$ cat config.mk
export PLATFORM = ihp-sg13g2
export DESIGN_NAME = jserial_alu
export DESIGN_NICKNAME = d
export VERILOG_FILES = /design/src/rtl/jserial_alu.sv
export SDC_FILE = /design/constraint.sdc
export NUM_CORES = 1
export LEC_CHECK = 0
export BUFFER_PORTS_ARGS = -buffer_cell sg13g2_buf_2
export CAP_MARGIN = 10
export CORE_AREA = 25 25 108 111
export DETAILED_ROUTE_END_ITERATION = 10
export DIE_AREA = 0 0 133 136
export MAX_ROUTING_LAYER = Metal4
export PLACE_DENSITY = 0.82
export SYNTH_ARGS = -nofsm -noshare
export SYNTH_HDL_FRONTEND = slang
export SYNTH_SLANG_ARGS = --single-unit
export TNS_END_PERCENT = 50
$ cat constraint.sdc
create_clock -name clk -period 1.8 [get_ports clk]
set_input_delay 0.18 -clock clk [delete_from_list [all_inputs] [get_ports clk]]
set_output_delay 0.18 -clock clk [all_outputs]
set_load 0.02 [all_outputs]
$ cat src/rtl/jserial_alu.sv
// Bit-serial ADD/CMP unit: one full-adder/comparator slice walks both operands
// LSB first, one bit per clock, with a start/done handshake.
module jserial_alu #(
    parameter int WIDTH = 8
) (
    input  logic             clk,
    input  logic             reset,
    input  logic             start,
    input  logic             mode,
    input  logic [WIDTH-1:0] a,
    input  logic [WIDTH-1:0] b,
    input  logic             ci,
    output logic             busy,
    output logic             done,
    output logic [WIDTH-1:0] sum,
    output logic             co,
    output logic             eq,
    output logic             alarger
);

    localparam int CW = $clog2(WIDTH);
    localparam logic [CW-1:0] LAST_BIT = CW'(WIDTH - 1);

    typedef enum logic [1:0] {
        IDLE = 2'd0,
        RUN  = 2'd1,
        DONE = 2'd2
    } state_t;

    state_t           state_reg, state_next;
    logic [CW-1:0]    cnt_reg;
    logic [WIDTH-1:0] a_reg, b_reg, res_reg;
    logic             mode_reg, carry_reg, eq_reg, gt_reg;

    logic             a_bit, b_bit, diff_bit, sum_bit;
    logic             carry_next, eq_next, gt_next;
    logic [WIDTH-1:0] res_next;
    logic             last_bit;

    // Carry is forced to 0 in CMP, so the same XOR yields a^b there.
    always_comb begin
        a_bit      = a_reg[cnt_reg];
        b_bit      = b_reg[cnt_reg];
        diff_bit   = a_bit ^ b_bit;
        sum_bit    = diff_bit ^ carry_reg;
        carry_next = mode_reg ? 1'b0
                   : ((a_bit & b_bit) | (a_bit & carry_reg) | (b_bit & carry_reg));
        eq_next    = diff_bit ? 1'b0  : eq_reg;
        gt_next    = diff_bit ? a_bit : gt_reg;
        last_bit   = (cnt_reg == LAST_BIT);
    end

    // Result shifts right; the newest sum bit enters at the MSB.
    for (genvar gi = 0; gi < WIDTH; gi++) begin : g_res
        if (gi == WIDTH - 1) begin : g_top
            assign res_next[gi] = sum_bit;
        end else begin : g_shift
            assign res_next[gi] = res_reg[gi+1];
        end
    end

    always_comb begin
        state_next = state_reg;
        case (state_reg)
            IDLE:    if (start) state_next = RUN;
            RUN:     if (last_bit) state_next = DONE;
            DONE:    state_next = IDLE;
            default: state_next = IDLE;
        endcase
    end

    always_ff @(posedge clk) begin
        if (reset) state_reg <= IDLE;
        else       state_reg <= state_next;
    end

    assign busy = (state_reg == RUN);
    assign done = (state_reg == DONE);

    always_ff @(posedge clk) begin
        if (reset) begin
            cnt_reg   <= '0;
            a_reg     <= '0;
            b_reg     <= '0;
            res_reg   <= '0;
            mode_reg  <= 1'b0;
            carry_reg <= 1'b0;
            eq_reg    <= 1'b0;
            gt_reg    <= 1'b0;
            sum       <= '0;
            co        <= 1'b0;
            eq        <= 1'b0;
            alarger   <= 1'b0;
        end else begin
            case (state_reg)
                IDLE: begin
                    if (start) begin
                        a_reg     <= a;
                        b_reg     <= b;
                        mode_reg  <= mode;
                        carry_reg <= mode ? 1'b0 : ci;
                        cnt_reg   <= '0;
                        res_reg   <= '0;
                        eq_reg    <= 1'b1;
                        gt_reg    <= 1'b0;
                    end
                end
                RUN: begin
                    res_reg   <= res_next;
                    carry_reg <= carry_next;
                    eq_reg    <= eq_next;
                    gt_reg    <= gt_next;
                    if (last_bit) begin
                        sum     <= res_next;
                        co      <= carry_next;
                        eq      <= eq_next;
                        alarger <= gt_next;
                    end else begin
                        cnt_reg <= cnt_reg + 1'b1;
                    end
                end
                default: ;
            endcase
        end
    end

endmodule

# After elaboration in Yosys (flattened, before gate mapping)
# Cells that the tools add are included.
# word_totals
reg_bits	44
input_bits	21
wordCells	57
# classes
add_sub_neg	1
order_cmp	1
eq_ne	6
muxes	22
bitwise_logic	7
n_reduce_logical	7
# op_table
op	count
$pmux W8 S2	1
$mux W1	9
$mux W8	1
$reduce_and A2 Y1	4
$bmux W1 S3	2
$mux W3	2
$pmux W1 S2	3
$pmux W3 S2	1
$lt A3 B4 Y1 const B	1
$mux W2	2
$ne A2 B2 Y1 const B	2
$pmux W2 S2	1
$add A3 B1 Y3 const B	1
$and A1 B1 Y1	3
$eq A3 B3 Y1 const B	1
$reduce_and A3 Y1	1
$eq A2 B1 Y1 const B	1
$eq A2 B2 Y1 const B	1
$logic_not A2 Y1	1
$ne A2 B1 Y1 const B	1
$or A1 B1 Y1	2
$reduce_bool A2 Y1	1
$xor A1 B1 Y1	2

# Logic depth before layout (Yosys ltp)
# Gate-level depths: netlist (run 1).
# depth
word_depth	7
ltp_mapped	7
ltp_nobuf	5

# Worst setup path before layout (run 1)
# Ideal clock, no wire load.
# synth_timing
path_kind	flip-flop to flip-flop
start	register cnt_reg[1]
end	register sum[7]
setup_ns	0.128
arrival_time_ns	1.047
slack_ns	0.625
stages_incl_launch_ff	7
synth_period_minus_slack_ns	1.175
cell_sequence	dfrbpq_1 -> buf_16 -> mux4_1 -> mux2_2 -> xnor2_1 -> mux2_1 -> o21ai_1
# synth_via
elab_chain_len	4
elab_cells_between_ends	8
cone_classes	eq/ne: 1; mux: 4; bitwise: 2; reduce/logical: 1
# synth_lines
item	line_no	source
start: declaration	31	logic [CW-1:0] cnt_reg;
start signal: assignment	119	cnt_reg <= cnt_reg + 1'b1;
$bmux W1 S3, on equally long branches	42, 43	
$mux W1, on equally long branches	42, 43	
$xor A1 B1 Y1	44	diff_bit = a_bit ^ b_bit;
$xor A1 B1 Y1	45	sum_bit = diff_bit ^ carry_reg;
end signal: assignment	114	sum <= res_next;
end: declaration	15	output logic [WIDTH-1:0] sum,
# Several ways; a longest one is shown, not always the timed one. The select of a mux whose other input is x is not followed.
# A chain may end at the register's enable or synchronous reset.

# Worst setup path in the final report (run 1)
# Ends and elaborated chain as after synthesis.

==> results.json, run 1 <==
{
  "status": "complete, no violations",
  "grt_pass1_vias": 1629,
  "cts_buffer_depth": 2,
  "dieHeight_um": 136,
  "synth_largest_area_cell": "dfrbpq_1",
  "start_kind": "register",
  "critPathKind": "register to register",
  "fin_crit_ps": 1437,
  "synthCells": 209,
  "dpl.cell_count": 284,
  "grt-ovfl-total": 0,
  "critPathTopFamily": "multiplexers",
  "holdCritStartpoint": "b[0]",
  "synth.area.top_cells": "dfrbpq_1 (57%), nand2_1 (11%), a21oi_1 (8.4%)",
  "fin_hold_ws_ps": 112.1,
  "cts_resized": 0,
  "coreArea_mm2": 0.006866,
  "clkPwrFrac": 0.218,
  "hold_depth": 3,
  "min_to": "b_reg[0]",
  "path_cells": "buf_1 > mux4_1 > mux2_2 > xnor2_1 > mux2_1 > o21ai_1",
  "post_dp_cell_area_mm2": 0.004229,
  "ioPinCount": 34,
  "vias_per_cell": 5.336,
  "fin_skew_ps": 4.982,
  "cp_slowest_cell": "mux4_1",
  "cp.arrival_ps": 1540,
  "avgSynthCellArea_um2": 17.54,
  "worstPathRequired_ps": 1910,
  "crit_buf_inv": 1,
  "ys_seq_elements": 43,
  "track_usage": 0.06798,
  "cts_tree": "built",
  "drt_iter0_drc": 69,
  "critPathCaptureType": "register",
  "power_density_mw_per_mm2": 425.2,
  "setup_tns_ps": 0,
  "worstReg2RegStart": "cnt_reg[1]",
  "grt_max_degree": 9,
  "reg2reg_depth": 6,
  "synth_area_mm2": 0.003665,
  "synthFlopType": "dfrbpq_1",
  "cts_sinks": 43,
  "io_buffers": 33,
  "drv_fanout": 0,
  "antennaDiodeCount": 0,
  "pre_cts_slack_ps": 377.2,
  "drive_above_1_share": 0.1477,
  "switching_share": 0.1599,
  "rsz0062_at_grt": "false",
  "hold_viol_final": 0,
  "syn_to_final_growth_pct": 19.70,
  "period_share": 0.7984,
  "setup_viol": 0,
  "yosysSeqAreaShare": 0.5748,
  "synth.most_common_cell": "nand2_1",
  "r2r_slack_ps": 360,
  "dpl.hpwl_um": 4836,
  "drv_cap": 0,
  "synth.distinct_cells": 24,
  "detail_route.first_pass.iterations": 4,
  "fmax_mhz": 695.9,
  "cts_root_buffer": "buf_4",
  "r2r-end": "sum[7]",
  "cp_max_fo": 5,
  "p_seq_frac": 0.719,
  "cts.clk_slew.worst_paths_ps": 50,
  "ir_drop_mv": 3.893,
  "rows": 22,
  "netlist_top_cells_count": "nand2_1 (56), dfrbpq_1 (43), a21oi_1 (34)",
  "htree_levels": 3,
  "tightest_slew_ps": 234.3,
  "postLayoutCoreUtil": 0.6390,
  "grt_first_pass_wirelength_um": 9669,
  "switchingPower_mw": 0.2984,
  "stdcell_area_mm2": 0.004387,
  "slew_headroom": 0.9065,
  "final_cells": 298,
  "initial_utilization": 0.5338,
  "drv_slew": 0,
  "hp-class": "input pin to register",
  "comb_power_share": 0.063,
  "clock_latency_ps": 230,
  "finalPower_mw": 1.866,
  "numCtsBuffers": 9,
  "finalNetCount": 316,
  "crit_start": "cnt_reg[1]",
  "setup_ws_ps": 362.9,
  "wl_per_cell_um": 20.46,
  "antenna_found_initial": 0,
  "drc": 0,
  "die-area_mm2": 0.01809,
  "die_w_um": 133,
  "tap_cells": 0,
  "postRouteAntennaNets": 0,
  "place.gp.congestion": 0.5926,
  "cts_setup_buffers": 0,
  "ctsHoldBuffers": 0,
  "p_leak_nw": 169.3,
  "wl_um": 6098,
  "vias": 1590,
  "slowest_delay_ps": 270,
  "synth_top_area_frac": 0.5748,
  "yosysWarnings": 1,
  "cell_internal_pwr_mw": 1.567
}
[cell type report]
class	count	area [um2]
inverter	6	32.66
clock inverter	5	27.22
timing repair buffer	47	401.0
tie	43	312.1
sequential	43	2107
fill	372	2478
clock buffer	9	130.6
multi-input combinational	145	1377
[kinds of logic after synthesis]
group | after synthesis | share of synthesized area
xor gates and xnor gates | 2 | 0.007921
and+or+nand+nor | 84 | 0.1753
muxes | 7 | 0.05743
AOI/OAI and AO/OA | 52 | 0.1351
DFF | 43 | 0.5748
buffers and inverters | 20 | 0.04753
other | 1 | 0.001980
[how the worst max path moves through the flow]
stage	slack, ps	end	cells past startpoint
CTS	360	sum[7]	6
global placement	420	sum[7]	6
detailed placement	380	sum[7]	6
global route	270	sum[7]	6
floorplan	630	sum[7]	6
finish	360	sum[7]	6
[cells in the final DEF, fill, tap and decap left out, drive strengths merged]
master | synthesis | routed
inv | 6 | 11
a21oi | 34 | 34
xnor2 | 2 | 2
nand2 | 56 | 56
nor2 | 13 | 13
a221oi | 1 | 1
mux2 | 3 | 3
a21o | 2 | 2
nand2b | 3 | 3
nand3b | 1 | 1
mux4 | 4 | 4
dfrbpq | 43 | 43
tiehi | 1 | 43
o21ai | 9 | 9
nand3 | 7 | 7
and2 | 1 | 1
nand4 | 1 | 1
buf | 14 | 56
a22oi | 6 | 6
or2 | 1 | 1
nor2b | 1 | 1
[power groups by stage]
stage / clock [mW] / combinational (mW) / sequential, mW
2_1_floorplan: 0 / 0.0846 / 1.35
3_3_place_gp: 0 / 0.113 / 1.36
3_5_place_dp: 0 / 0.116 / 1.36
4_1_cts: 0.417 / 0.116 / 1.34
5_1_grt: 0.456 / 0.133 / 1.34
6_report: 0.407 / 0.118 / 1.34
[per-layer routing]
layer	vias up	routed length, um	GRT usage	part of all wire
Metal1	872	-	-	-
Metal2	694	3461	0.1264	0.57
Metal3	24	2530	0.07511	0.41
Metal4	0	106	0	0.017
Metal5	-	0	-	0
[worst min-delay path: stages]
cell	delay, ps
buf_2	60
nand2_1	30
a21oi_1	50
No activity file was read; power rests on OpenSTA's default activity.
==> run 2: changes to the inputs <==
- CORE_AREA: 25 25 108 111 -> 25 25 112 115
- DIE_AREA: 0 0 133 136 -> 0 0 137 140
- PLACE_DENSITY: 0.82 -> 0.79
- clock period: 1.8 -> 1.2 ns (I/O delays scaled with it)
==> run 2 against run 1 <==
Compared with the run above:
- total power rose by 50%
- the run now ends with negative setup slack unresolved
- die area rose by 6.0%
- largest power group unchanged
- sequential share of layout area fell by 0.70 points
- first-iteration DRC count rose by 57%
- maximum frequency rose by 19%
- register-to-register slack got worse by 370 ps
- final area rose by 1.6%
- final cell count rose by 2.0%
- worst setup slack got worse by 370 ps
- critical endpoint unchanged
==> results.json, run 2 (same netlist as run 1, synthesis figures left out) <==
{
  "cts_tree": "built",
  "cp.arrival_ps": 1310,
  "cp_max_fo": 5,
  "worstReg2RegStart": "cnt_reg[1]",
  "htree_levels": 3,
  "coreArea_mm2": 0.007512,
  "grt_max_degree": 9,
  "rsz0062_at_grt": "true",
  "crit_buf_inv": 0,
  "final_cells": 304,
  "tightest_slew_ps": 197.7,
  "ioPinCount": 34,
  "period_share": 1.008,
  "finalPower_mw": 2.801,
  "hp-class": "input pin to register",
  "drc": 0,
  "setup_ws_ps": -9.937,
  "slowest_delay_ps": 260,
  "wl_um": 6108,
  "dpl.cell_count": 289,
  "rows": 23,
  "drv_fanout": 0,
  "grt_pass1_vias": 1656,
  "worstPathRequired_ps": 1300,
  "finalNetCount": 322,
  "vias_per_cell": 5.286,
  "cts_root_buffer": "buf_4",
  "vias": 1607,
  "tap_cells": 0,
  "final_common_cell": "nand2_1",
  "start_kind": "register",
  "cts_sinks": 43,
  "wirelength_metal2_um": 3352,
  "cp_slowest_cell": "dfrbpq_2",
  "min_to": "b_reg[6]",
  "detail_route.first_pass.iterations": 4,
  "grt-ovfl-total": 0,
  "violations": "negative setup slack",
  "initial_utilization": 0.4879,
  "io_buffers": 33,
  "fin_crit_ps": 1210,
  "drt_iter0_drc": 108,
  "r2r_slack_ps": -10,
  "dieHeight_um": 140,
  "layout_common_cells": "nand2_1 (56), tiehi (43), dfrbpq_1 (42)",
  "drv_slew": 0,
  "antenna_found_initial": 0,
  "reg2reg_depth": 5,
  "hold_viol_final": 0,
  "fin_skew_ps": 4.597,
  "setup_viol": 1,
  "p_leak_nw": 211.7,
  "drive_above_1_share": 0.1743,
  "ir_drop_mv": 7.087,
  "nFillCells": 391,
  "wl_metal3_um": 2616,
  "grt_first_pass_wirelength_um": 9907,
  "antennaDiodeCount": 0,
  "place.gp.congestion": 0.5736,
  "metal4WireLength_um": 139,
  "status": "finished, violations left",
  "fmax_mhz": 826.5,
  "cts_buffer_depth": 2,
  "path_cells": "mux4_1 > mux2_2 > xnor2_1 > mux2_1 > o21ai_1",
  "track_usage": 0.06371,
  "postRouteAntennaNets": 0,
  "critPathCaptureType": "register",
  "cts.clk_slew.worst_paths_ps": 40,
  "numCtsBuffers": 9,
  "power_density_mw_per_mm2": 628.5,
  "drv_cap": 0,
  "die-area_mm2": 0.01918,
  "holdCritStartpoint": "b[6]",
  "hold_depth": 3,
  "die_w_um": 137,
  "wl_per_cell_um": 20.09,
  "postLayoutCoreUtil": 0.5932,
  "syn_to_final_growth_pct": 21.58,
  "critPathTopFamily": "multiplexers",
  "clock_latency_ps": 230,
  "slew_headroom": 0.9211,
  "dpl.hpwl_um": 4756,
  "setup_tns_ps": -9.937,
  "r2r-end": "sum[7]",
  "critPathKind": "register to register"
}
-- run 2: tightest hold or removal path: stages --
cell	delay, ps
buf_2	60
nand2_1	30
a21oi_1	50
-- run 2: through the flow --
| step | hold slack, ps | instance area (um2) | worst slack [ps] |
|---|---|---|---|
| floorplan | 184.4 | 3970 | 25.12 |
| global placement | 284.7 | 4271 | -17.01 |
| detailed placement | 287.0 | 4271 | -76.32 |
| CTS | 45.44 | 4440 | -11.62 |
| global route | 32.73 | 4456 | -57.74 |
| finish | 55.84 | 4456 | -9.937 |
-- run 2: worst max path at each step --
stage	startpoint	endpoint	slack (ps)	cells past startpoint
3_3_place_gp	cnt_reg[1]	sum[7]	-20	5
3_5_place_dp	cnt_reg[1]	sum[7]	-80	5
6_report	cnt_reg[1]	sum[7]	-10	5
2_1_floorplan	cnt_reg[1]	sum[7]	30	6
5_1_grt	cnt_reg[1]	sum[7]	-60	5
4_1_cts	cnt_reg[1]	sum[7]	-10	5
-- run 2: per-layer routing --
layer | part of all wire | GRT usage | vias up
Metal1 | - | - | 888
Metal2 | 0.55 | 0.1223 | 698
Metal3 | 0.43 | 0.06742 | 21
Metal4 | 0.023 | 0.0002374 | 0
Metal5 | 0 | - | -
-- run 2: timing repair --
item / in CTS / in global routing
setup buffers: 1 / 0
hold buffers: 0 / 0
pin swaps: 0 / 1
resized for setup: 2 / 5
endpoints found under the setup margin: 16 / 15
endpoints found under the hold margin: 0 / 0
-- run 2: power breakdown --
part,total (mW),switching [mW],internal (mW)
combinational,0.183,0.106,0.0767
sequential,2.01,0.0223,1.99
clock,0.604,0.316,0.288
total,2.80,0.445,2.36
-- run 2: layout make-up --
class	instances	area [um2]	share of cell area
tie	43	312.1	0.07003
clock buffer	9	130.6	0.02932
clock inverter	5	27.22	0.006107
multi-input combinational	145	1383	0.3103
inverter	6	34.47	0.007736
timing repair buffer	53	460.9	0.1034
sequential	43	2108	0.4731
